--- src/rtl/coherence_bus_ctrl_pkg.sv ---
// Shared types and constants for the two-core coherence bus controller.
package coherence_bus_ctrl_pkg;

  localparam int unsigned CPUS   = 2;
  localparam int unsigned ADDR_W = 32;
  localparam int unsigned WORD_W = 32;

  // Core index; the controller is written for exactly two cores.
  typedef logic core_idx_t;

  typedef enum logic [2:0] {
    IDLE       = 3'd0,
    SNOOP      = 3'd1,
    SNOOP_RESP = 3'd2,
    PEER_WB    = 3'd3,
    DSERV      = 3'd4,
    ISERV      = 3'd5
  } bus_state_t;

  function automatic core_idx_t peer_of(core_idx_t c);
    return ~c;
  endfunction

endpackage

--- src/rtl/coherence_bus_ctrl_if.sv ---
// Cache-side and RAM-side signals of the coherence bus controller.
interface coherence_bus_ctrl_if;
  import coherence_bus_ctrl_pkg::*;

  logic [CPUS-1:0]             iREN;
  logic [CPUS-1:0][ADDR_W-1:0] iaddr;
  logic [CPUS-1:0]             iwait;
  logic [CPUS-1:0][WORD_W-1:0] iload;

  logic [CPUS-1:0]             dREN;
  logic [CPUS-1:0]             dWEN;
  logic [CPUS-1:0][ADDR_W-1:0] daddr;
  logic [CPUS-1:0][WORD_W-1:0] dstore;
  logic [CPUS-1:0]             dwait;
  logic [CPUS-1:0][WORD_W-1:0] dload;

  logic [CPUS-1:0]             cctrans;
  logic [CPUS-1:0]             ccwrite;
  logic [CPUS-1:0]             ccwait;
  logic [CPUS-1:0]             ccinv;
  logic [CPUS-1:0][ADDR_W-1:0] ccsnoopaddr;

  logic                        ramREN;
  logic                        ramWEN;
  logic [ADDR_W-1:0]           ramaddr;
  logic [WORD_W-1:0]           ramstore;
  logic [WORD_W-1:0]           ramload;
  logic                        ram_ready;

  // Caches and RAM side.
  modport master (
    output iREN, iaddr, dREN, dWEN, daddr, dstore, cctrans, ccwrite, ramload, ram_ready,
    input  iwait, iload, dwait, dload, ccwait, ccinv, ccsnoopaddr,
    input  ramREN, ramWEN, ramaddr, ramstore
  );

  // Controller side.
  modport slave (
    input  iREN, iaddr, dREN, dWEN, daddr, dstore, cctrans, ccwrite, ramload, ram_ready,
    output iwait, iload, dwait, dload, ccwait, ccinv, ccsnoopaddr,
    output ramREN, ramWEN, ramaddr, ramstore
  );

endinterface

--- src/rtl/coherence_bus_ctrl_rr_arbiter2.sv ---
// Two-way round-robin arbiter: dcache class beats icache class, ties go to
// the core that did not win last.
module rr_arbiter2
  import coherence_bus_ctrl_pkg::*;
(
  input  logic      CLK,
  input  logic      nRST,
  input  logic      grant_en_i,
  input  logic [1:0] dreq_i,
  input  logic [1:0] ireq_i,
  output core_idx_t winner_o,
  output logic      valid_o,
  output logic      dclass_o
);

  core_idx_t  rr_last_q;
  logic [1:0] cand;

  // Pick the request class, then the winner within it.
  always_comb begin
    dclass_o = |dreq_i;
    cand     = dclass_o ? dreq_i : ireq_i;
    valid_o  = |cand;
    case (cand)
      2'b01:   winner_o = 1'b0;
      2'b10:   winner_o = 1'b1;
      2'b11:   winner_o = ~rr_last_q;
      default: winner_o = 1'b0;
    endcase
  end

  // Remember the last granted core; reset makes core 0 win the first tie.
  always_ff @(posedge CLK or negedge nRST) begin
    if (!nRST) begin
      rr_last_q <= 1'b1;
    end else if (grant_en_i && valid_o) begin
      rr_last_q <= winner_o;
    end
  end

endmodule

--- src/rtl/coherence_bus_ctrl.sv ---
// Two-core MSI coherence bus controller: arbitrates the single-ported RAM,
// snoops the peer dcache on miss fills and forces peer writebacks first.
module coherence_bus_ctrl #(
  parameter int unsigned CPUS   = 2,
  parameter int unsigned ADDR_W = 32,
  parameter int unsigned WORD_W = 32
) (
  input logic                 CLK,
  input logic                 nRST,
  coherence_bus_ctrl_if.slave bus
);
  import coherence_bus_ctrl_pkg::*;

  bus_state_t        state_q;
  core_idx_t         owner_q;
  core_idx_t         peer;
  logic [ADDR_W-1:0] snoop_addr_q;
  logic              snoop_inv_q;

  core_idx_t         winner;
  logic              win_valid;
  logic              win_dclass;
  logic [CPUS-1:0]   dreq;

  assign dreq = bus.dREN | bus.dWEN;
  assign peer = peer_of(owner_q);

  rr_arbiter2 u_arb (
    .CLK        (CLK),
    .nRST       (nRST),
    .grant_en_i (state_q == IDLE),
    .dreq_i     (dreq),
    .ireq_i     (bus.iREN),
    .winner_o   (winner),
    .valid_o    (win_valid),
    .dclass_o   (win_dclass)
  );

  // Bus FSM; snoop address/invalidate are captured at grant and held until DSERV.
  always_ff @(posedge CLK or negedge nRST) begin
    if (!nRST) begin
      state_q      <= IDLE;
      owner_q      <= 1'b0;
      snoop_addr_q <= '0;
      snoop_inv_q  <= 1'b0;
    end else begin
      case (state_q)
        IDLE: begin
          if (win_valid) begin
            owner_q <= winner;
            if (!win_dclass) begin
              state_q <= ISERV;
            end else if (bus.cctrans[winner]) begin
              state_q      <= SNOOP;
              snoop_addr_q <= bus.daddr[winner];
              snoop_inv_q  <= bus.ccwrite[winner];
            end else begin
              state_q <= DSERV;
            end
          end
        end
        SNOOP:      state_q <= SNOOP_RESP;
        SNOOP_RESP: state_q <= bus.dWEN[peer] ? PEER_WB : DSERV;
        PEER_WB: begin
          if (!bus.dWEN[peer]) state_q <= DSERV;
        end
        DSERV: begin
          if (!(bus.cctrans[owner_q] || bus.dREN[owner_q] || bus.dWEN[owner_q])) begin
            state_q <= IDLE;
          end
        end
        ISERV: begin
          if (bus.ram_ready) state_q <= IDLE;
        end
        default: state_q <= IDLE;
      endcase
    end
  end

  // Output muxing; wait deasserts combinationally with ram_ready for zero added latency.
  always_comb begin
    bus.iwait       = '1;
    bus.dwait       = '1;
    bus.iload       = '0;
    bus.dload       = '0;
    bus.ccwait      = '0;
    bus.ccinv       = '0;
    bus.ccsnoopaddr = '0;
    bus.ramREN      = 1'b0;
    bus.ramWEN      = 1'b0;
    bus.ramaddr     = '0;
    bus.ramstore    = '0;
    case (state_q)
      SNOOP, SNOOP_RESP: begin
        bus.ccwait[peer]      = 1'b1;
        bus.ccinv[peer]       = snoop_inv_q;
        bus.ccsnoopaddr[peer] = snoop_addr_q;
      end
      PEER_WB: begin
        bus.ccwait[peer]      = 1'b1;
        bus.ccinv[peer]       = snoop_inv_q;
        bus.ccsnoopaddr[peer] = snoop_addr_q;
        // Gated so the cycle after the peer drops dWEN writes nothing stale.
        bus.ramWEN            = bus.dWEN[peer];
        bus.ramaddr           = bus.daddr[peer];
        bus.ramstore          = bus.dstore[peer];
        bus.dwait[peer]       = ~bus.ram_ready;
      end
      DSERV: begin
        bus.ramWEN         = bus.dWEN[owner_q];
        bus.ramREN         = bus.dREN[owner_q] & ~bus.dWEN[owner_q];
        bus.ramaddr        = bus.daddr[owner_q];
        bus.ramstore       = bus.dstore[owner_q];
        bus.dload[owner_q] = bus.ramload;
        bus.dwait[owner_q] = ~bus.ram_ready;
      end
      ISERV: begin
        bus.ramREN         = 1'b1;
        bus.ramaddr        = bus.iaddr[owner_q];
        bus.iload[owner_q] = bus.ramload;
        bus.iwait[owner_q] = ~bus.ram_ready;
      end
      default: ;
    endcase
  end

  // Simultaneous read and write from the owner dcache is illegal stimulus.
  dserv_rw_exclusive: assert property (@(posedge CLK) disable iff (!nRST)
    (state_q == DSERV) |-> !(bus.dREN[owner_q] && bus.dWEN[owner_q]));

endmodule

--- src/flat_wrapper.sv ---
// flat-port wrapper written by rule: the top's interface ports become plain ports
module coherence_bus_ctrl_flat import coherence_bus_ctrl_pkg::*;
#(
  parameter int unsigned CPUS   = 2,
  parameter int unsigned ADDR_W = 32,
  parameter int unsigned WORD_W = 32
)
  (CLK, nRST, bus_iREN, bus_iaddr, bus_dREN, bus_dWEN, bus_daddr, bus_dstore, bus_cctrans, bus_ccwrite, bus_ramload, bus_ram_ready, bus_iwait, bus_iload, bus_dwait, bus_dload, bus_ccwait, bus_ccinv, bus_ccsnoopaddr, bus_ramREN, bus_ramWEN, bus_ramaddr, bus_ramstore);
  coherence_bus_ctrl_if bus_i ();
  input logic CLK;
  input logic nRST;
  input wire logic [$bits(bus_i.iREN)-1:0] bus_iREN;
  input wire logic [$bits(bus_i.iaddr)-1:0] bus_iaddr;
  input wire logic [$bits(bus_i.dREN)-1:0] bus_dREN;
  input wire logic [$bits(bus_i.dWEN)-1:0] bus_dWEN;
  input wire logic [$bits(bus_i.daddr)-1:0] bus_daddr;
  input wire logic [$bits(bus_i.dstore)-1:0] bus_dstore;
  input wire logic [$bits(bus_i.cctrans)-1:0] bus_cctrans;
  input wire logic [$bits(bus_i.ccwrite)-1:0] bus_ccwrite;
  input wire logic [$bits(bus_i.ramload)-1:0] bus_ramload;
  input wire logic [$bits(bus_i.ram_ready)-1:0] bus_ram_ready;
  output wire logic [$bits(bus_i.iwait)-1:0] bus_iwait;
  output wire logic [$bits(bus_i.iload)-1:0] bus_iload;
  output wire logic [$bits(bus_i.dwait)-1:0] bus_dwait;
  output wire logic [$bits(bus_i.dload)-1:0] bus_dload;
  output wire logic [$bits(bus_i.ccwait)-1:0] bus_ccwait;
  output wire logic [$bits(bus_i.ccinv)-1:0] bus_ccinv;
  output wire logic [$bits(bus_i.ccsnoopaddr)-1:0] bus_ccsnoopaddr;
  output wire logic [$bits(bus_i.ramREN)-1:0] bus_ramREN;
  output wire logic [$bits(bus_i.ramWEN)-1:0] bus_ramWEN;
  output wire logic [$bits(bus_i.ramaddr)-1:0] bus_ramaddr;
  output wire logic [$bits(bus_i.ramstore)-1:0] bus_ramstore;
  assign bus_i.iREN = bus_iREN;
  assign bus_i.iaddr = bus_iaddr;
  assign bus_i.dREN = bus_dREN;
  assign bus_i.dWEN = bus_dWEN;
  assign bus_i.daddr = bus_daddr;
  assign bus_i.dstore = bus_dstore;
  assign bus_i.cctrans = bus_cctrans;
  assign bus_i.ccwrite = bus_ccwrite;
  assign bus_i.ramload = bus_ramload;
  assign bus_i.ram_ready = bus_ram_ready;
  assign bus_iwait = bus_i.iwait;
  assign bus_iload = bus_i.iload;
  assign bus_dwait = bus_i.dwait;
  assign bus_dload = bus_i.dload;
  assign bus_ccwait = bus_i.ccwait;
  assign bus_ccinv = bus_i.ccinv;
  assign bus_ccsnoopaddr = bus_i.ccsnoopaddr;
  assign bus_ramREN = bus_i.ramREN;
  assign bus_ramWEN = bus_i.ramWEN;
  assign bus_ramaddr = bus_i.ramaddr;
  assign bus_ramstore = bus_i.ramstore;
  coherence_bus_ctrl #(.CPUS(CPUS), .ADDR_W(ADDR_W), .WORD_W(WORD_W)) u_core (.CLK(CLK), .nRST(nRST), .bus(bus_i));
endmodule
--- config.mk ---
export PLATFORM = asap7
export DESIGN_NAME = coherence_bus_ctrl_flat
export DESIGN_NICKNAME = d
export VERILOG_FILES = /design/src/rtl/coherence_bus_ctrl_pkg.sv /design/src/rtl/coherence_bus_ctrl_if.sv /design/src/rtl/coherence_bus_ctrl_rr_arbiter2.sv /design/src/rtl/coherence_bus_ctrl.sv /design/src/flat_wrapper.sv
export SDC_FILE = /design/constraint.sdc
export NUM_CORES = 1
export LEC_CHECK = 0
export BUFFER_PORTS_ARGS = -buffer_cell BUFx2_ASAP7_75t_R
export CAP_MARGIN = 15
export CORE_MARGIN = 1
export CORE_UTILIZATION = 40
export CORNER = WC
export DETAILED_ROUTE_END_ITERATION = 10
export GPL_ROUTABILITY_DRIVEN = 1
export HOLD_SLACK_MARGIN = 10.0
export PLACE_DENSITY = 0.77
export SETUP_SLACK_MARGIN = 2.0
export SLEW_MARGIN = 20
export SYNTH_ARGS = -nofsm -noshare
export SYNTH_HDL_FRONTEND = slang
export SYNTH_SLANG_ARGS = --single-unit
--- constraint.sdc ---
# times in ps, capacitances in fF
create_clock -name CLK -period 499 [get_ports CLK]
set_input_delay 24.95 -clock CLK [delete_from_list [all_inputs] [get_ports CLK]]
set_output_delay 24.95 -clock CLK [all_outputs]
set_load 2 [all_outputs]
--- asap7_excerpts/config.mk ---
# Excerpt of asap7/config.mk
# A value set with ?= is a default, which the design's own settings replace.
export DONT_USE_CELLS          = *x1p*_ASAP7* *xp*_ASAP7*
export DONT_USE_CELLS          += SDF* ICG*
export IO_PLACER_H             ?= M4
export IO_PLACER_V             ?= M5
export MIN_ROUTING_LAYER       ?= M2
export MIN_CLK_ROUTING_LAYER   ?= M4
export MAX_ROUTING_LAYER       ?= M7
--- asap7_excerpts/tech.lef ---
# Excerpt of asap7/lef/asap7_tech_1x_201209.lef
LAYER M2
  TYPE ROUTING ;
  DIRECTION HORIZONTAL ;
  WIDTH 0.018 ;
  PITCH 0.045 0.036 ;
END M2
LAYER M3
  TYPE ROUTING ;
  DIRECTION VERTICAL ;
  PITCH 0.036 ;
  WIDTH 0.018 ;
END M3
LAYER M4
  TYPE ROUTING ;
  DIRECTION HORIZONTAL ;
  PITCH 0.048 ;
  WIDTH 0.024 ;
END M4
LAYER M5
  TYPE ROUTING ;
  DIRECTION VERTICAL ;
  PITCH 0.048 ;
  WIDTH 0.024 ;
END M5
LAYER M6
  TYPE ROUTING ;
  DIRECTION HORIZONTAL ;
  PITCH 0.064 ;
  WIDTH 0.032 ;
END M6
LAYER M7
  TYPE ROUTING ;
  DIRECTION VERTICAL ;
  PITCH 0.064 ;
  WIDTH 0.032 ;
  TYPE ROUTING ;
  DIRECTION VERTICAL ;
END M7
# Excerpt of asap7/lef/asap7sc7p5t_28_R_1x_220121a.lef
SITE asap7sc7p5t
  CLASS CORE ;
  SIZE 0.054 BY 0.270 ;
END asap7sc7p5t
--- asap7_excerpts/setRC.tcl ---
# Excerpt of asap7/setRC.tcl
# kohm/um and fF/um, for estimates until the routed wires are extracted.
set_layer_rc -layer M2 -resistance 4.62311E-02 -capacitance 1.84542E-01
set_layer_rc -layer M3 -resistance 3.63251E-02 -capacitance 1.53955E-01
set_layer_rc -layer M4 -resistance 2.03083E-02 -capacitance 1.89434E-01
set_layer_rc -layer M5 -resistance 1.93005E-02 -capacitance 1.71593E-01
set_layer_rc -layer M6 -resistance 1.18619E-02 -capacitance 1.76146E-01
set_layer_rc -layer M7 -resistance 1.25311E-02 -capacitance 1.47030E-01
set_wire_rc -signal -resistance 3.23151E-02 -capacitance 1.73323E-01
set_wire_rc -clock -resistance 5.13971E-02 -capacitance 1.44549E-01
--- asap7_excerpts/cells.lib ---
/* Excerpt of the cell library that the flow read, with its values unchanged. Cells: for some kinds
   of gate, the type with the most instances after synthesis of run 1. It also covers part of the
   worst setup path after layout of run 1. Some of that path's arcs have their delay table, in full.
   All files have the units and conditions of the first. Other cells, attributes and tables are
   omitted. */
/* asap7/lib/NLDM/asap7sc7p5t_AO_RVT_SS_nldm_211120.lib.gz */
library (asap7sc7p5t_AO_RVT_SS_nldm_211120) {
  delay_model : table_lookup;
  capacitive_load_unit (1,ff);
  leakage_power_unit : "1pW";
  time_unit : "1ps";
  voltage_unit : "1V";
  nom_temperature : 100;
  nom_voltage : 0.63;
  operating_conditions (PVT_0P63V_100C) {
    process : 1;
    temperature : 100;
    voltage : 0.63;
  }
  cell (AO221x1_ASAP7_75t_R) {
    area : 0.1458;
    leakage_power () {
      value : 1552.65;
    }
    pin (Y) {
      direction : output;
      function : "(A1 * A2) + (B1 * B2) + (C)";
    }
    pin (A1) {
      direction : input;
      capacitance : 0.437155;
    }
    pin (A2) {
      direction : input;
      capacitance : 0.404668;
    }
    pin (B1) {
      direction : input;
      capacitance : 0.483656;
    }
    pin (B2) {
      direction : input;
      capacitance : 0.451061;
    }
    pin (C) {
      direction : input;
      capacitance : 0.447895;
    }
  }
}
/* asap7/lib/NLDM/asap7sc7p5t_INVBUF_RVT_SS_nldm_220122.lib.gz */
library (asap7sc7p5t_INVBUF_RVT_SS_nldm_211120) {
  lu_table_template (delay_template_7x7_x1) {
    variable_1 : input_net_transition;
    variable_2 : total_output_net_capacitance;
  }
  cell (BUFx2_ASAP7_75t_R) {
    area : 0.0729;
    leakage_power () {
      value : 1885.9;
    }
    pin (Y) {
      direction : output;
      function : "A";
      timing () {
        related_pin : "A";
        timing_sense : positive_unate;
        timing_type : combinational;
        cell_fall (delay_template_7x7_x1) {
          index_1 ("5, 10, 20, 40, 80, 160, 320");
          index_2 ("1.44, 2.88, 5.76, 11.52, 23.04, 46.08, 92.16");
          values ( \
            "27.6902, 32.3373, 40.2369, 54.6986, 82.7959, 138.678, 250.223", \
            "29.3422, 33.9744, 41.8852, 56.3616, 84.4575, 140.361, 251.908", \
            "32.9584, 37.607, 45.5072, 60.0092, 88.1342, 144.035, 255.588", \
            "39.9892, 44.6455, 52.5143, 66.8659, 94.9252, 150.788, 262.339", \
            "51.0861, 56.051, 64.2226, 78.8034, 106.827, 162.144, 273.686", \
            "65.5947, 71.0918, 79.6918, 94.6481, 122.853, 178.479, 288.892", \
            "84.2326, 90.3932, 99.7744, 115.247, 143.56, 199.475, 310.949" \
          );
        }
      }
    }
    pin (A) {
      direction : input;
      capacitance : 0.5065;
    }
  }
}
/* asap7/lib/NLDM/asap7sc7p5t_OA_RVT_SS_nldm_211120.lib.gz */
library (asap7sc7p5t_OA_RVT_SS_nldm_211120) {
  cell (OA21x2_ASAP7_75t_R) {
    area : 0.10206;
    leakage_power () {
      value : 2495.68;
    }
    pin (Y) {
      direction : output;
      function : "(A1 * B) + (A2 * B)";
    }
    pin (A1) {
      direction : input;
      capacitance : 0.513005;
    }
    pin (A2) {
      direction : input;
      capacitance : 0.542924;
    }
    pin (B) {
      direction : input;
      capacitance : 0.531608;
    }
  }
}
/* asap7/lib/NLDM/asap7sc7p5t_SEQ_RVT_SS_nldm_220123.lib */
library (asap7sc7p5t_SEQ_RVT_SS_nldm_220123) {
  lu_table_template (delay_template_7x7) {
    variable_1 : input_net_transition;
    variable_2 : total_output_net_capacitance;
  }
  cell (DFFASRHQNx1_ASAP7_75t_R) {
    area : 0.37908;
    pin (QN) {
      direction : output;
      function : "IQN";
      timing () {
        related_pin : "CLK";
        timing_sense : non_unate;
        timing_type : rising_edge;
        cell_fall (delay_template_7x7) {
          index_1 ("5, 10, 20, 40, 80, 160, 320");
          index_2 ("0.72, 1.44, 2.88, 5.76, 11.52, 23.04, 46.08");
          values ( \
            "80.3453, 89.6984, 103.894, 124.444, 157.11, 215.258, 327.35", \
            "82.1774, 91.5516, 105.75, 126.286, 158.988, 217.08, 329.112", \
            "85.879, 95.2297, 109.433, 129.978, 162.66, 220.817, 332.963", \
            "92.7843, 102.134, 116.347, 136.878, 169.595, 227.733, 339.94", \
            "103.8, 113.186, 127.4, 147.952, 180.674, 238.76, 350.848", \
            "119.48, 128.851, 143.06, 163.615, 196.357, 254.443, 366.515", \
            "141.763, 151.05, 165.217, 185.76, 218.484, 276.574, 388.898" \
          );
        }
      }
    }
    pin (CLK) {
      direction : input;
      capacitance : 0.433982;
    }
    pin (D) {
      direction : input;
      capacitance : 0.527811;
    }
    pin (RESETN) {
      direction : input;
      capacitance : 0.704025;
    }
    pin (SETN) {
      direction : input;
      capacitance : 1.02641;
    }
    ff (IQN,IQNN) {
      clear : "!SETN";
      clocked_on : "CLK";
      next_state : "!D";
      preset : "!RESETN";
    }
  }
}
/* asap7/lib/NLDM/asap7sc7p5t_SIMPLE_RVT_SS_nldm_211120.lib.gz */
library (asap7sc7p5t_SIMPLE_RVT_SS_nldm_211120) {
  lu_table_template (delay_template_7x7_x1) {
    variable_1 : input_net_transition;
    variable_2 : total_output_net_capacitance;
  }
  cell (AND3x1_ASAP7_75t_R) {
    area : 0.08748;
    leakage_power () {
      value : 1507.8;
    }
    pin (Y) {
      direction : output;
      function : "(A * B * C)";
    }
    pin (A) {
      direction : input;
      capacitance : 0.548668;
    }
    pin (B) {
      direction : input;
      capacitance : 0.511133;
    }
    pin (C) {
      direction : input;
      capacitance : 0.510343;
    }
  }
  cell (NAND2x2_ASAP7_75t_R) {
    area : 0.1458;
    pin (Y) {
      direction : output;
      function : "(!A) + (!B)";
      timing () {
        related_pin : "B";
        timing_sense : negative_unate;
        timing_type : combinational;
        cell_rise (delay_template_7x7_x1) {
          index_1 ("5, 10, 20, 40, 80, 160, 320");
          index_2 ("1.44, 2.88, 5.76, 11.52, 23.04, 46.08, 92.16");
          values ( \
            "12.5531, 17.464, 26.9056, 45.491, 82.4488, 156.264, 303.832", \
            "14.2328, 19.1879, 28.5666, 47.2106, 84.1938, 158.037, 305.62", \
            "17.7064, 22.496, 32.0957, 50.7864, 87.796, 161.614, 309.143", \
            "23.2688, 29.5775, 39.4848, 58.0699, 95.0399, 168.9, 316.62", \
            "31.0298, 39.5017, 52.8463, 73.075, 109.878, 183.916, 331.318", \
            "41.5587, 53.3511, 71.7059, 99.4374, 140.659, 214.052, 361.348", \
            "56.8336, 72.1431, 97.1598, 135.037, 192.07, 276.073, 422.826" \
          );
        }
      }
    }
    pin (A) {
      direction : input;
      capacitance : 1.79122;
    }
    pin (B) {
      direction : input;
      capacitance : 1.91095;
    }
  }
  cell (NOR2x1_ASAP7_75t_R) {
    area : 0.08748;
    leakage_power () {
      value : 1352.53;
    }
    pin (Y) {
      direction : output;
      function : "(!A * !B)";
    }
    pin (A) {
      direction : input;
      capacitance : 0.940205;
    }
    pin (B) {
      direction : input;
      capacitance : 0.955654;
    }
  }
}
Yosys cells after proc, flatten, opt, wreduce, memory -nomap -nowiden
Cells that the tools add are included.
- register bits: 38
- input bits: 237
- output and inout port bits: 266
- word-level logic and storage cells: 99
- $lt $le $gt $ge: 5
- equal/unequal tests: 11
- multiplexer cells: 53
- bitwise gates (word level): 13
- reductions and logical operators: 12
- operators by type and width (kind ; count):
    two-way mux 32 bit ; 14
    two-way mux 64 bit ; 3
    AND 64 bit ; 2
    one-hot mux 32 bit (3 select lines) ; 1
    demux 32 bit (select 1 bit) ; 2
    one-hot mux 32 bit (2 select lines) ; 1
    two-way mux 3 bit ; 7
    one-hot mux 3 bit (6 select lines) ; 1
    two-way mux 1 bit ; 14
    two-way mux 2 bit ; 4
    AND reduction 4 bit ; 2
    equality test 3 x 2 -> 1 bit, second input constant ; 2
    equality test 3 bit, second input constant ; 2
    less-than comparator 1 x 2 -> 1 bit, second input constant ; 3
    inequality test 2 bit, second input constant ; 3
    OR 2 bit ; 3
    one-hot mux 1 bit (2 select lines) ; 3
    equality test 2 bit, second input constant ; 2
    NOT 1 bit ; 4
    NOT 2 bit ; 2
    one-hot mux 2 bit (2 select lines) ; 1
    OR reduction 2 bit ; 2
    equality test 3 x 1 -> 1 bit, second input constant ; 1
    logical AND 1 bit ; 3
    9 further kinds ; 12

Depth between registers and ports, before layout
Gate-level depths: netlist of run 1.
- word-level depth: 11
- mapped depth: 8
- mapped depth without buffers: 5

By module
Synthesis of run 1 repeated with hierarchy kept, for this count alone.
- cells, all modules: 779
- area total of the unflattened synthesis: 88.486 µm²
- by module, submodules not included (module ; instances ; cells each ; area each (µm²) ; sequential area each (µm²)):
    coherence_bus_ctrl ; 1 ; 763 ; 86.620 ; 14.026
    rr_arbiter2 ; 1 ; 16 ; 1.866 ; 0.379

Worst setup path before layout of run 1
Ideal clock, no wire load.
- path kind: flip-flop to flip-flop
- start point: register u_core.state_q[0]
- end point: register u_core.snoop_addr_q[10]
- library setup time: 34.1 ps
- arrival: 368.0 ps
- data required time: 464.9 ps
- slack: 96.9 ps
- cell stages (with the launch flop): 9
- path buffers: 3
- period minus slack after synthesis: 402.1 ps
- cell sequence: DFFASRHQNx1 -> BUFx6f -> AND3x1 -> OA21x2 -> OAI21x1 -> BUFx6f -> BUFx6f -> NAND2x1 -> OA21x2
- longest elaborated chain between the ends: 2
- RTL lines (item ; line ; source):
    from (decl) ; coherence_bus_ctrl.sv:14 ; bus_state_t state_q;
    from (signal assigned) ; coherence_bus_ctrl.sv:63 ; SNOOP_RESP: state_q <= bus.dWEN[peer] ? PEER_WB : DSERV;
    logical NOT 3 bit ; coherence_bus_ctrl.sv:47 ; case (state_q)
    AND reduction 4 bit (no source line) ; -- ;
    to (signal assigned) ; coherence_bus_ctrl.sv:55 ; snoop_addr_q <= bus.daddr[winner];
    to (decl) ; coherence_bus_ctrl.sv:17 ; logic [ADDR_W-1:0] snoop_addr_q;
Every way passes these cells.
A chain may end at the register's enable or synchronous reset.

Final worst setup path of run 1
- start point: register u_core.state_q[1]
- end point: output bus_ramaddr[9]
- longest elaborated chain between the ends: 2
- elaborated cells on any way between the ends: 4
- those cells by class: eq/ne: 3; mux: 1
- RTL lines (item ; line ; source):
    equality test 3 bit / equality test 3 x 2 -> 1 bit (equally long branches) ; coherence_bus_ctrl.sv:93 ; case (state_q)
    one-hot mux 32 bit (3 select lines) * ; coherence_bus_ctrl.sv:93 ;
    to (decl) ; flat_wrapper.sv:31 ; output wire logic [$bits(bus_i.ramaddr)-1:0] bus_ramaddr;
Mark *: on every way between the ends. The rest lies on a longest branch, timed or not.

Cells and area after synthesis of run 1, for the excerpt's cell types
- instances and area (library cell ; count ; area of all instances (µm²)):
    AND3x1 ; 131 ; 11.460
    BUFx2 ; 91 ; 6.634
    AO221x1 ; 88 ; 12.830
    OA21x2 ; 72 ; 7.348
    NOR2x1 ; 68 ; 5.949
    DFFASRHQNx1 ; 38 ; 14.405
    NAND2x2 ; 1 ; 0.146
    types not in the excerpt (25) ; 322 ; 33.228
    all cells ; 811 ; 92.000

Worst setup path after layout of run 1, arc by arc
Loads are pin plus wire capacitance. Wire resistance can move a delay away from a plain table lookup.
- path kind: flip-flop to output port
- launch clock arrival: 80.4 ps
- arc by arc (library cell ; timing arc ; edges ; input wire delay (ps) ; slew at the input (ps) ; load capacitance (fF) ; cell delay (ps) ; arrival at the output (ps)):
    DFFASRHQNx1 ; CLK -> QN ; rise -> fall ; 0.0 ; 33.7 ; 2.11 ; 106.5 ; 187.0
    BUFx3 ; A -> Y ; fall -> fall ; 0.1 ; 52.7 ; 2.70 ; 43.4 ; 230.4
    NAND2x2 ; B -> Y ; fall -> rise ; 0.2 ; 17.9 ; 2.47 ; 20.3 ; 250.9
    NOR2x2 ; A -> Y ; rise -> fall ; 0.2 ; 28.5 ; 5.81 ; 31.2 ; 282.4
    BUFx5 ; A -> Y ; fall -> fall ; 0.9 ; 39.5 ; 17.23 ; 60.0 ; 343.2
    AO221x1 ; A2 -> Y ; fall -> fall ; 7.2 ; 55.2 ; 0.79 ; 54.9 ; 405.3
    AO22x2 ; B1 -> Y ; fall -> fall ; 0.1 ; 20.7 ; 0.74 ; 40.9 ; 446.3
    BUFx2 ; A -> Y ; fall -> fall ; 0.1 ; 15.1 ; 2.38 ; 34.1 ; 480.5
- arrival: 480.8 ps
- data required time: 474.1 ps
- slack: -6.7 ps

==> results of run 1 <==
==> through the flow <==
step | hold slack [ps] | cells | setup slack, ps
6_report | 14.3 | 1462 | -6.74
5_1_grt | 11.6 | 1462 | -22.9
4_1_cts | 11.1 | 1452 | -4.83
3_5_place_dp | 60.1 | 1396 | 50.3
3_3_place_gp | 59.9 | 1396 | 53.9
2_1_floorplan | -17.9 | 848 | 96.9
==> kinds of logic after synthesis <==
group | count (synthesis)
buffers and inverters | 128
AND/OR/NAND/NOR | 296
flip-flops | 38
AO/OA/AOI/OAI | 348
other | 1
==> layout by cell type, fill, tap and decap left out, types with 2 or more instances in the layout <==
cell type      n
AND2x2        34
AND3x1       129
AND3x4         2
AO21x1        72
AO221x1       88
AO22x1        34
AO22x2        34
AO32x1         4
BUFx10         3
BUFx12f        7
BUFx2        547
BUFx3         12
BUFx4          6
BUFx4f         3
BUFx5          3
BUFx6f        34
DFFASRHQNx1   38
INVx1         14
NAND2x1       36
NAND3x2        2
NOR2x1        68
OA211x2       36
OA21x2        72
OAI21x1        3
OAI22x1        2
OR2x2          4
OR3x1          9
OR4x1          6
OR5x1          2
TIEHIx1       38
==> area by class of cell <==
class / count / share of cell area
Clock buffer: 7 / 0.00642
Clock inverter: 1 / 0.000632
Inverter: 15 / 0.00526
Multi-Input combinational cell: 644 / 0.495
Sequential cell: 38 / 0.104
Tap cell: 110 / 0.0232
Tie cell: 38 / 0.0120
Timing Repair Buffer: 609 / 0.353
==> registers in the layout, indices dropped and copies added, names as in the netlist <==
name and count:
u_core.state_q 3, u_core.snoop_addr_q 32, u_core.snoop_inv_q 1, u_core.u_arb.rr_last_q 1, u_core.owner_q 1
==> routing by layer <==
layer | track usage | up-vias | part of all wire
M1 | - | 4146 | -
M2 | 0.293 | 5779 | 0.30
M3 | 0.285 | 1233 | 0.46
M4 | 0.0880 | 294 | 0.17
M5 | 0.0608 | 10 | 0.072
M6 | 0.00317 | 8 | 0.0018
M7 | 0 | - | 0
==> worst paths after layout <==
check	slack, ps	depth (start not counted)	to	start
max in group asynchronous	397	5	u_core.state_q[0]$_DFFE_PN0P_	nRST
max	-7	7	bus_ramaddr[9]	u_core.state_q[1]$_DFFE_PN0P_
max reg2reg	38	8	u_core.snoop_addr_q[29]$_DFFE_PN0P_	u_core.state_q[2]$_DFFE_PN0P_
min	14	3	u_core.snoop_addr_q[30]$_DFFE_PN0P_	bus_daddr[30]
min reg2reg	117	2	u_core.snoop_addr_q[25]$_DFFE_PN0P_	u_core.snoop_addr_q[25]$_DFFE_PN0P_
min in group asynchronous	22	5	u_core.u_arb.rr_last_q$_DFFE_PN1P_	nRST
==> where the power goes <==
part	switching, µW	internal (µW)	total, µW
Clock	24.3	26.8	51.0
Sequential	48.1	126	174
Combinational	576	594	1170
==> worst max-delay path, stage by stage (launching register included) <==
cell and delay (ps):
DFFASRHQNx1 107, BUFx3 43, NAND2x2 20, NOR2x2 31, BUFx5 60, AO221x1 55, AO22x2 41, BUFx2 34
==> repair_timing <==
item,4_1_cts,5_1_grt
hold endpoints to repair,52,1
setup buffers,11,3
gates cloned,2,7
endpoints found under the setup margin,164,221
hold buffers,35,1
gates resized for setup,32,82
pin swaps,0,4
==> reports/metrics.csv, run 1 <==
metric,value,unit
status,"complete, but fails checks",
violations,setup timing,
grt_pass1_wl,5640,µm
clk_pin_slew,37,ps
ant_nets,0,
crit_path_start_kind,flop,
crit_type,flop to output pin,
async_flop_share,1.00,
ys.flop_type,DFFASRHQNx1,
grt_usage,0.148,
worstHoldPathType,primary input to flop,
synth-seq-cells,38,
numPortBuffers,502,
synth_top_cell_by_area,DFFASRHQNx1,
grt_pass1_vias,10071,
htreeDepth,2,
gp_congestion,0.669,
synth_compound_area_frac,0.451,
slew_headroom,0.507,
cts_buffers,5,
coreArea,225,µm²
p_leak,1.87,µW
first_pass_iters,4,
fin_setup_tns,-134,ps
netlist_area,92.0,µm²
post-route-drc-count,0,
setup_ws,-6.74,ps
root_buffer,BUFx4,
min_period_over_period,1.01,
worstPathMaxFanout,30,
tritoncts,done,
setup_violations,47,
placed_cell_area,129,µm²
fmax,1.98,GHz
dieWidth,17.2,µm
antenna_cells,0,
cts_buffer_depth,2,
avgSynthCellArea,0.113,µm²
slew_violations,0,
yosys_warnings,1,
synth_fa_ha_area_frac,0,
via_count,11470,
overflow,0,
cp-end-kind,output pin,
fin_nets,1588,
wl_m3,1790,µm
yosys.area_share.simple,0.287,
netlist.area_leader.share,0.157,
die_h,17.2,µm
synth_xor_area_frac,0,
drive_gt1_frac,0.596,
num_io_pins,503,
m2Wirelength,1170,µm
utilization,0.617,
wl_per_cell,2.69,µm
final_hold_viol_count,0,
synth_cell_types,32,
finalCriticalPeriod,506,ps
avgViaCountPerCell,7.85,
power_density,10100,nW/µm²
netlist_instances,811,
clkSinkCount,38,
grt_max_degree,54,
totalWireLength,3930,µm
ys_seq_area_frac,0.157,
die-area,295,µm²
synth_area_leaders,"DFFASRHQNx1 (16%), AO221x1 (14%), AND3x1 (12%), OA21x2 (8.0%), BUFx2 (7.2%)",
first_iter_violations,408,
tightest_slew,158,ps
cp.arrival,481,ps
report.power.total,1400,µW
skew,4.26,ps
maxCapViolations,0,
rsz0062_at_grt,true,
worst_ep_required_time,474,ps
clk_latency,80,ps
fillers,1265,
rows,55,
final_area,138,µm²
regArea,14.4,µm²
synth_comb_area_leader,compound AO/OA/AOI/OAI gates,
area_delta_synth_final,50.5,%
yosys-top-cells-count,"AND3x1 (131), BUFx2 (91), AO221x1 (88)",
hpwl,3050,µm
multi_input_area,68.6,µm²
ir_worst_vdd,3.61,mV
synth_most_common_cell,AND3x1,
start_util,0.410,
wl_m4,676,µm
(Power assumes the default switching activity.)
==> run 2: changes to the inputs <==
CORE_ASPECT_RATIO = 1.25   (was not set)
==> run 2 against run 1 <==
The run still ends with setup timing unresolved. Non-clock buffer count fell by 18. Global-route usage fell by 0.83 points. Die area rose by 0.13%. Sequential power barely moved. Cell count fell by 0.27%. Critical path type unchanged. Clock power fell by 17%. Maximum frequency barely moved. Count of clock-buffer cells in the layout fell by 2. Utilization fell by 1.3 points. Largest cell class unchanged. Via count fell by 1.8%. Cell area fell by 1.5%. Combinational power fell by 4%.
==> reports/metrics.csv, run 2 (same netlist as run 1, synthesis figures left out) <==
metric,value,unit,change
cp.arrival,481,ps,about the same
overflow,0,,unchanged
clk_latency,82,ps,was 80 ps
wl_per_cell,2.49,µm,was 2.69 µm
grt_max_degree,77,,was 54
report.power.total,1340,µW,was 1400 µW
slew_violations,0,,unchanged
m2Wirelength,1020,µm,was 1170 µm
hpwl,2810,µm,was 3050 µm
ir_worst_vdd,3.95,mV,was 3.61 mV
p_int,708,µW,was 747 µW
rsz0062_at_grt,true,,unchanged
sequentialPowerShare,0.129,,was 0.125
tightest_slew,198,ps,was 158 ps
first_iter_violations,416,,was 408
avgViaCountPerCell,7.72,,was 7.85
r2r.worst_path.cells,7,,was 8
numPortBuffers,502,,unchanged
drive_gt1_frac,0.585,,was 0.596
combPwrFrac,0.839,,about the same
worstHoldPathType,primary input to flop,,unchanged
worst_ep_required_time,474,ps,about the same
dieWidth,15.6,µm,was 17.2 µm
wl_m4,645,µm,was 676 µm
cp-end-kind,output pin,,unchanged
start_util,0.407,,was 0.410
swShare,0.469,,was 0.464
maxCapViolations,0,,unchanged
regMostFlops,u_core.snoop_addr_q,,unchanged
tritoncts,done,,unchanged
r2r_slack,46,ps,was 38 ps
gp_congestion,0.656,,was 0.669
clkSinkCount,38,,unchanged
status,"complete, but fails checks",,unchanged
wl_m3,1630,µm,was 1790 µm
cts_buffer_depth,2,,unchanged
cts_buffers,5,,unchanged
fin_nets,1570,,was 1588
ant_nets,0,,unchanged
final_common_cell,BUFx2,,unchanged
r2r_start,u_core.state_q[1]$_DFFE_PN0P_,,was u_core.state_q[2]$_DFFE_PN0P_
power_density,9800,nW/µm²,was 10100 nW/µm²
die_h,19.0,µm,was 17.2 µm
totalWireLength,3630,µm,was 3930 µm
timing.rr.end,u_core.snoop_addr_q[27]$_DFFE_PN0P_,,was u_core.snoop_addr_q[29]$_DFFE_PN0P_
largest_reg_flops,32,,unchanged
num_io_pins,503,,unchanged
setup_ws,-7.04,ps,was -6.74 ps
final_hold_viol_count,0,,unchanged
finalCriticalPeriod,506,ps,about the same
violations,setup timing,,unchanged
cp-startpoint,u_core.state_q[0]$_DFFE_PN0P_,,was u_core.state_q[1]$_DFFE_PN0P_
fmax,1.98,GHz,about the same
final_area,136,µm²,was 138 µm²
rows,62,,was 55
placed_cells,1399,,was 1396
critical_path.endpoint,bus_ramaddr[29],,was bus_ramaddr[9]
power.share.clock,0.032,,was 0.037
fin_setup_tns,-18.2,ps,was -134 ps
grt_pass1_vias,10401,,was 10071
placed_cell_area,129,µm²,about the same
crit_path_start_kind,flop,,unchanged
skew,6.03,ps,was 4.26 ps
antenna_cells,0,,unchanged
htreeDepth,2,,unchanged
post-route-drc-count,0,,unchanged
worst_hold_slack,12.4,ps,was 14.3 ps
slew_headroom,0.381,,was 0.507
reg.largest.list,"u_core.snoop_addr_q (32), u_core.state_q (3)",,unchanged
min_period_over_period,1.01,,about the same
area_delta_synth_final,48.2,%,was 50.5%
switchingPower,627,µW,was 649 µW
coreArea,226,µm²,was 225 µm²
root_buffer,BUFx4,,unchanged
grt_pass1_wl,5370,µm,was 5640 µm
final_cell_mix,"BUFx2 (520), AND3x1 (129), AO221x1 (88)",,"was BUFx2 (547), AND3x1 (129), AO221x1 (88)"
crit_type,flop to output pin,,unchanged
first_pass_iters,5,,was 4
p_leak,1.81,µW,was 1.87 µW
clk_pin_slew,38,ps,was 37 ps
setup_violations,15,,was 47
die-area,295,µm²,about the same
grt_usage,0.140,,was 0.148
via_count,11260,,was 11470
final_cells,1458,,was 1462
worstPathMaxFanout,38,,was 30
==> run 2: cell types whose count changed in the layout (fill, tap and decap cells not counted), moves of 2 or more <==
cell     delta
BUFx3      +32
BUFx2      -27
BUFx6f     -23
AO22x1      +9
AO22x2      -9
BUFx16f     +2
INVx1       -2
INVx2       +2
INVx3       +2
==> run 2: per-layer routing <==
metal	vias up	global-route usage	share of wire
M1	4110	-	-
M2	5673	0.269	0.28
M3	1164	0.259	0.45
M4	311	0.0864	0.18
M5	2	0.0785	0.091
M6	0	0.000639	0.00028
M7	-	0	0
==> run 2: metrics by stage <==
| stage | setup slack, ps | utilization |
|---|---|---|
| CTS | -4.32 | 0.595 |
| floorplan | 96.9 | - |
| finish | -7.04 | 0.603 |
| detailed placement | 43.9 | 0.570 |
| global placement | 50.6 | 0.570 |
| global route | -21.3 | 0.603 |
==> run 2: area by class of cell <==
| cell class | instances | area, µm² |
|---|---|---|
| clock buffers | 5 | 0.510 |
| fillers | 1289 | 89.6 |
| multi-input cells | 644 | 68.4 |
| well taps | 124 | 3.62 |
| flip-flops and latches | 38 | 14.4 |
| clock inverters | 3 | 0.248 |
| inverters | 15 | 0.758 |
| repair buffers | 591 | 46.8 |
| tie cells | 38 | 1.66 |
==> run 2: how the worst min path moves through the flow <==
stage                  from                             endpoint  slack, ps  cells past startpoint
6_report       bus_daddr[0]   u_core.snoop_addr_q[0]$_DFFE_PN0P_         12                      3
5_1_grt        bus_daddr[0]   u_core.snoop_addr_q[0]$_DFFE_PN0P_         12                      3
3_5_place_dp           nRST   u_core.snoop_addr_q[9]$_DFFE_PN0P_         58                      1
2_1_floorplan          nRST   u_core.u_arb.rr_last_q$_DFFE_PN1P_        -18                      0
3_3_place_gp           nRST  u_core.snoop_addr_q[10]$_DFFE_PN0P_         58                      1
4_1_cts        bus_daddr[0]   u_core.snoop_addr_q[0]$_DFFE_PN0P_         12                      3
==> run 2: critical path, stage by stage (launching register included) <==
cell and delay [ps]:
DFFASRHQNx1 120, NAND2x2 39, NOR2x2 32, BUFx12f 38
AO22x2 49, OR3x1 45, OA21x2 28, BUFx2 34
==> run 2: power groups by stage <==
stage                     Clock (µW)  Sequential [µW]  Combinational (µW)
after detailed placement           0              177                1060
after global placement             0              177                1050
after floorplan                    0              165                 801
final                           42.4              173                1120
after CTS                       43.2              173                1100
after global routing            45.1              176                1170
==> run 2: repair_timing <==
| action | in CTS | in global routing |
|---|---|---|
| gates resized for setup | 44 | 56 |
| endpoints found under the hold margin | 53 | 0 |
| pin swaps | 4 | 8 |
| setup buffers | 7 | 7 |
| hold buffers | 35 | 0 |
| endpoints found under the setup margin | 256 | 239 |
| cloned | 1 | 1 |
==> run 3: changes to the inputs <==
BUFFER_PORTS_ARGS = -buffer_cell BUFx4_ASAP7_75t_R   (was -buffer_cell BUFx2_ASAP7_75t_R)
==> run 3 against run 2 <==
The flow still finishes with violations (setup timing). Global-route usage up 0.66 points. Sequential power about the same. Via count down 0.80%. Critical path depth unchanged. Register-to-register slack worse by 32 ps. Count of clock-buffer cells in the layout up 1. Largest power group unchanged.
==> reports/metrics.csv, run 3 (same netlist as run 1, synthesis figures left out) <==
metric,value,unit,change
start_util,0.407,,unchanged
die_h,19.0,µm,unchanged
avgViaCountPerCell,7.75,,was 7.72
slew_headroom,0.390,,was 0.381
cts_buffers,5,,unchanged
placed_cell_area,143,µm²,was 129 µm²
first_iter_violations,429,,was 416
worst_hold_slack,17.6,ps,was 12.4 ps
finalCriticalPeriod,508,ps,was 506 ps
rsz0062_at_grt,true,,unchanged
worst_ep_required_time,474,ps,about the same
cp_num_buf_inv,3,,was 2
post-route-drc-count,0,,unchanged
clk_latency,80,ps,was 82 ps
grt_pass1_wl,5530,µm,was 5370 µm
final_hold_viol_count,0,,unchanged
area_delta_synth_final,65.4,%,was 48.2%
r2r_slack,14,ps,was 46 ps
report.power.total,1520,µW,was 1340 µW
worstHoldPathType,primary input to flop,,unchanged
r2r_start,u_core.state_q[1]$_DFFE_PN0P_,,unchanged
violations,setup timing,,unchanged
regMostFlops,u_core.snoop_addr_q,,unchanged
root_buffer,BUFx4,,unchanged
worstPathMaxFanout,38,,unchanged
fillers,1293,,was 1289
cp-end-kind,output pin,,unchanged
final_common_cell,BUFx4,,was BUFx2
ir_worst_vdd,4.01,mV,was 3.95 mV
crit_path_start_kind,flop,,unchanged
min_period_over_period,1.02,,was 1.01
cp_slowest_cell,DFFASRHQNx1,,unchanged
drive_gt1_frac,0.583,,was 0.585
final_cell_mix,"BUFx4 (482), AND3x1 (129), AO221x1 (88)",,"was BUFx2 (520), AND3x1 (129), AO221x1 (88)"
cts_buffer_depth,2,,unchanged
num_io_pins,503,,unchanged
final_area,152,µm²,was 136 µm²
largest_reg_flops,32,,unchanged
cp.depth,7,,unchanged
crit_type,flop to output pin,,unchanged
status,"complete, but fails checks",,unchanged
critPathTopFamily,compound AO/OA/AOI/OAI gates,,was flip-flops
grt_usage,0.146,,was 0.140
gp_congestion,0.634,,was 0.656
clk_pin_slew,34,ps,was 38 ps
tightest_slew,195,ps,was 198 ps
cp-startpoint,u_core.state_q[2]$_DFFE_PN0P_,,was u_core.state_q[0]$_DFFE_PN0P_
antenna_cells,0,,unchanged
wl_per_cell,2.78,µm,was 2.49 µm
overflow,0,,unchanged
htreeDepth,2,,unchanged
rows,62,,unchanged
cp.arrival,483,ps,was 481 ps
pre_cts_ws,41.4,ps,was 43.9 ps
clkSinkCount,38,,unchanged
slowest_delay,110,ps,was 120 ps
hpwl,2980,µm,was 2810 µm
slew_violations,0,,unchanged
coreArea,226,µm²,unchanged
fin_setup_tns,-167,ps,was -18.2 ps
first_pass_iters,5,,unchanged
critical_path.cell_chain,BUFx6f -> AND3x4 -> BUFx12f -> AO22x2 -> AO21x1 -> OA21x2 -> BUFx4f,,was NAND2x2 -> NOR2x2 -> BUFx12f -> AO22x2 -> OR3x1 -> OA21x2 -> BUFx2
numPortBuffers,502,,unchanged
setup_ws,-9.24,ps,was -7.04 ps
maxCapViolations,0,,unchanged
setup_violations,30,,was 15
skew,4.29,ps,was 6.03 ps
r2r.worst_path.cells,8,,was 7
ant_nets,0,,unchanged
grt_pass1_vias,9792,,was 10401
p_leak,2.46,µW,was 1.81 µW
fmax,1.97,GHz,was 1.98 GHz
tritoncts,done,,unchanged
hp-start,bus_daddr[12],,was bus_daddr[0]
fin_nets,1556,,was 1570
die-area,295,µm²,unchanged
critical_path.endpoint,bus_ramaddr[19],,was bus_ramaddr[29]
totalWireLength,4010,µm,was 3630 µm
reg.largest.list,"u_core.snoop_addr_q (32), u_core.state_q (3)",,unchanged
via_count,11170,,was 11260
timing.rr.end,u_core.snoop_addr_q[13]$_DFFE_PN0P_,,was u_core.snoop_addr_q[27]$_DFFE_PN0P_
power_density,10000,nW/µm²,was 9800 nW/µm²
grt_max_degree,97,,was 77
dieWidth,15.6,µm,unchanged
-- run 3: worst min-delay path by stage --
stage	slack [ps]	cells past startpoint	endpoint
2_1_floorplan	-18	0	u_core.u_arb.rr_last_q$_DFFE_PN1P_
3_3_place_gp	61	1	u_core.snoop_addr_q[10]$_DFFE_PN0P_
6_report	18	3	u_core.snoop_addr_q[12]$_DFFE_PN0P_
5_1_grt	13	3	u_core.snoop_inv_q$_DFFE_PN0P_
3_5_place_dp	63	1	u_core.snoop_addr_q[6]$_DFFE_PN0P_
4_1_cts	15	3	u_core.snoop_inv_q$_DFFE_PN0P_
-- run 3: repair_timing --
item                                    in CTS  in global routing
endpoints found under the setup margin     238                213
pin swaps                                    0                 15
cloned                                       1                 16
setup buffers                                9                  9
hold buffers                                 5                  0
hold endpoints to repair                    38                  0
-- run 3: per-stage QoR --
stage          cells  utilization
4_1_cts         1417        0.646
5_1_grt         1442        0.673
3_3_place_gp    1396        0.634
2_1_floorplan    848            -
3_5_place_dp    1396        0.634
6_report        1442        0.673
-- run 3: worst register-to-register path, stage by stage, from the launching register on --
cell         delay, ps
DFFASRHQNx1        113
BUFx3               42
BUFx2               39
AND3x1              43
OA21x2              44
OAI21x1             49
BUFx6f              61
NAND2x1             31
OA21x2              36
-- run 3: where the power goes --
group	leakage, µW	switching [µW]	internal, µW	total (µW)
combinational	2.35	581	725	1310
sequential	0.100	45.7	126	172
clock	0.0116	22.7	19.5	42.2
total	2.46	650	870	1520
-- run 3: per-layer routing --
metal | track usage | wire length [µm]
M7 | 0 | 0
M6 | 0.00149 | 4
M5 | 0.0855 | 369
M4 | 0.0997 | 709
M3 | 0.256 | 1780
M2 | 0.288 | 1150
-- run 3: area by class of cell --
class                   instances  area [µm²]  share of cell area
multi-input cells             644        68.4               0.450
tie cells                      38        1.66              0.0109
flip-flops and latches         38        14.4              0.0947
clock buffers                   6       0.685             0.00450
repair buffers                577        62.7               0.412
inverters                      15       0.744             0.00489
well taps                     124        3.62              0.0238
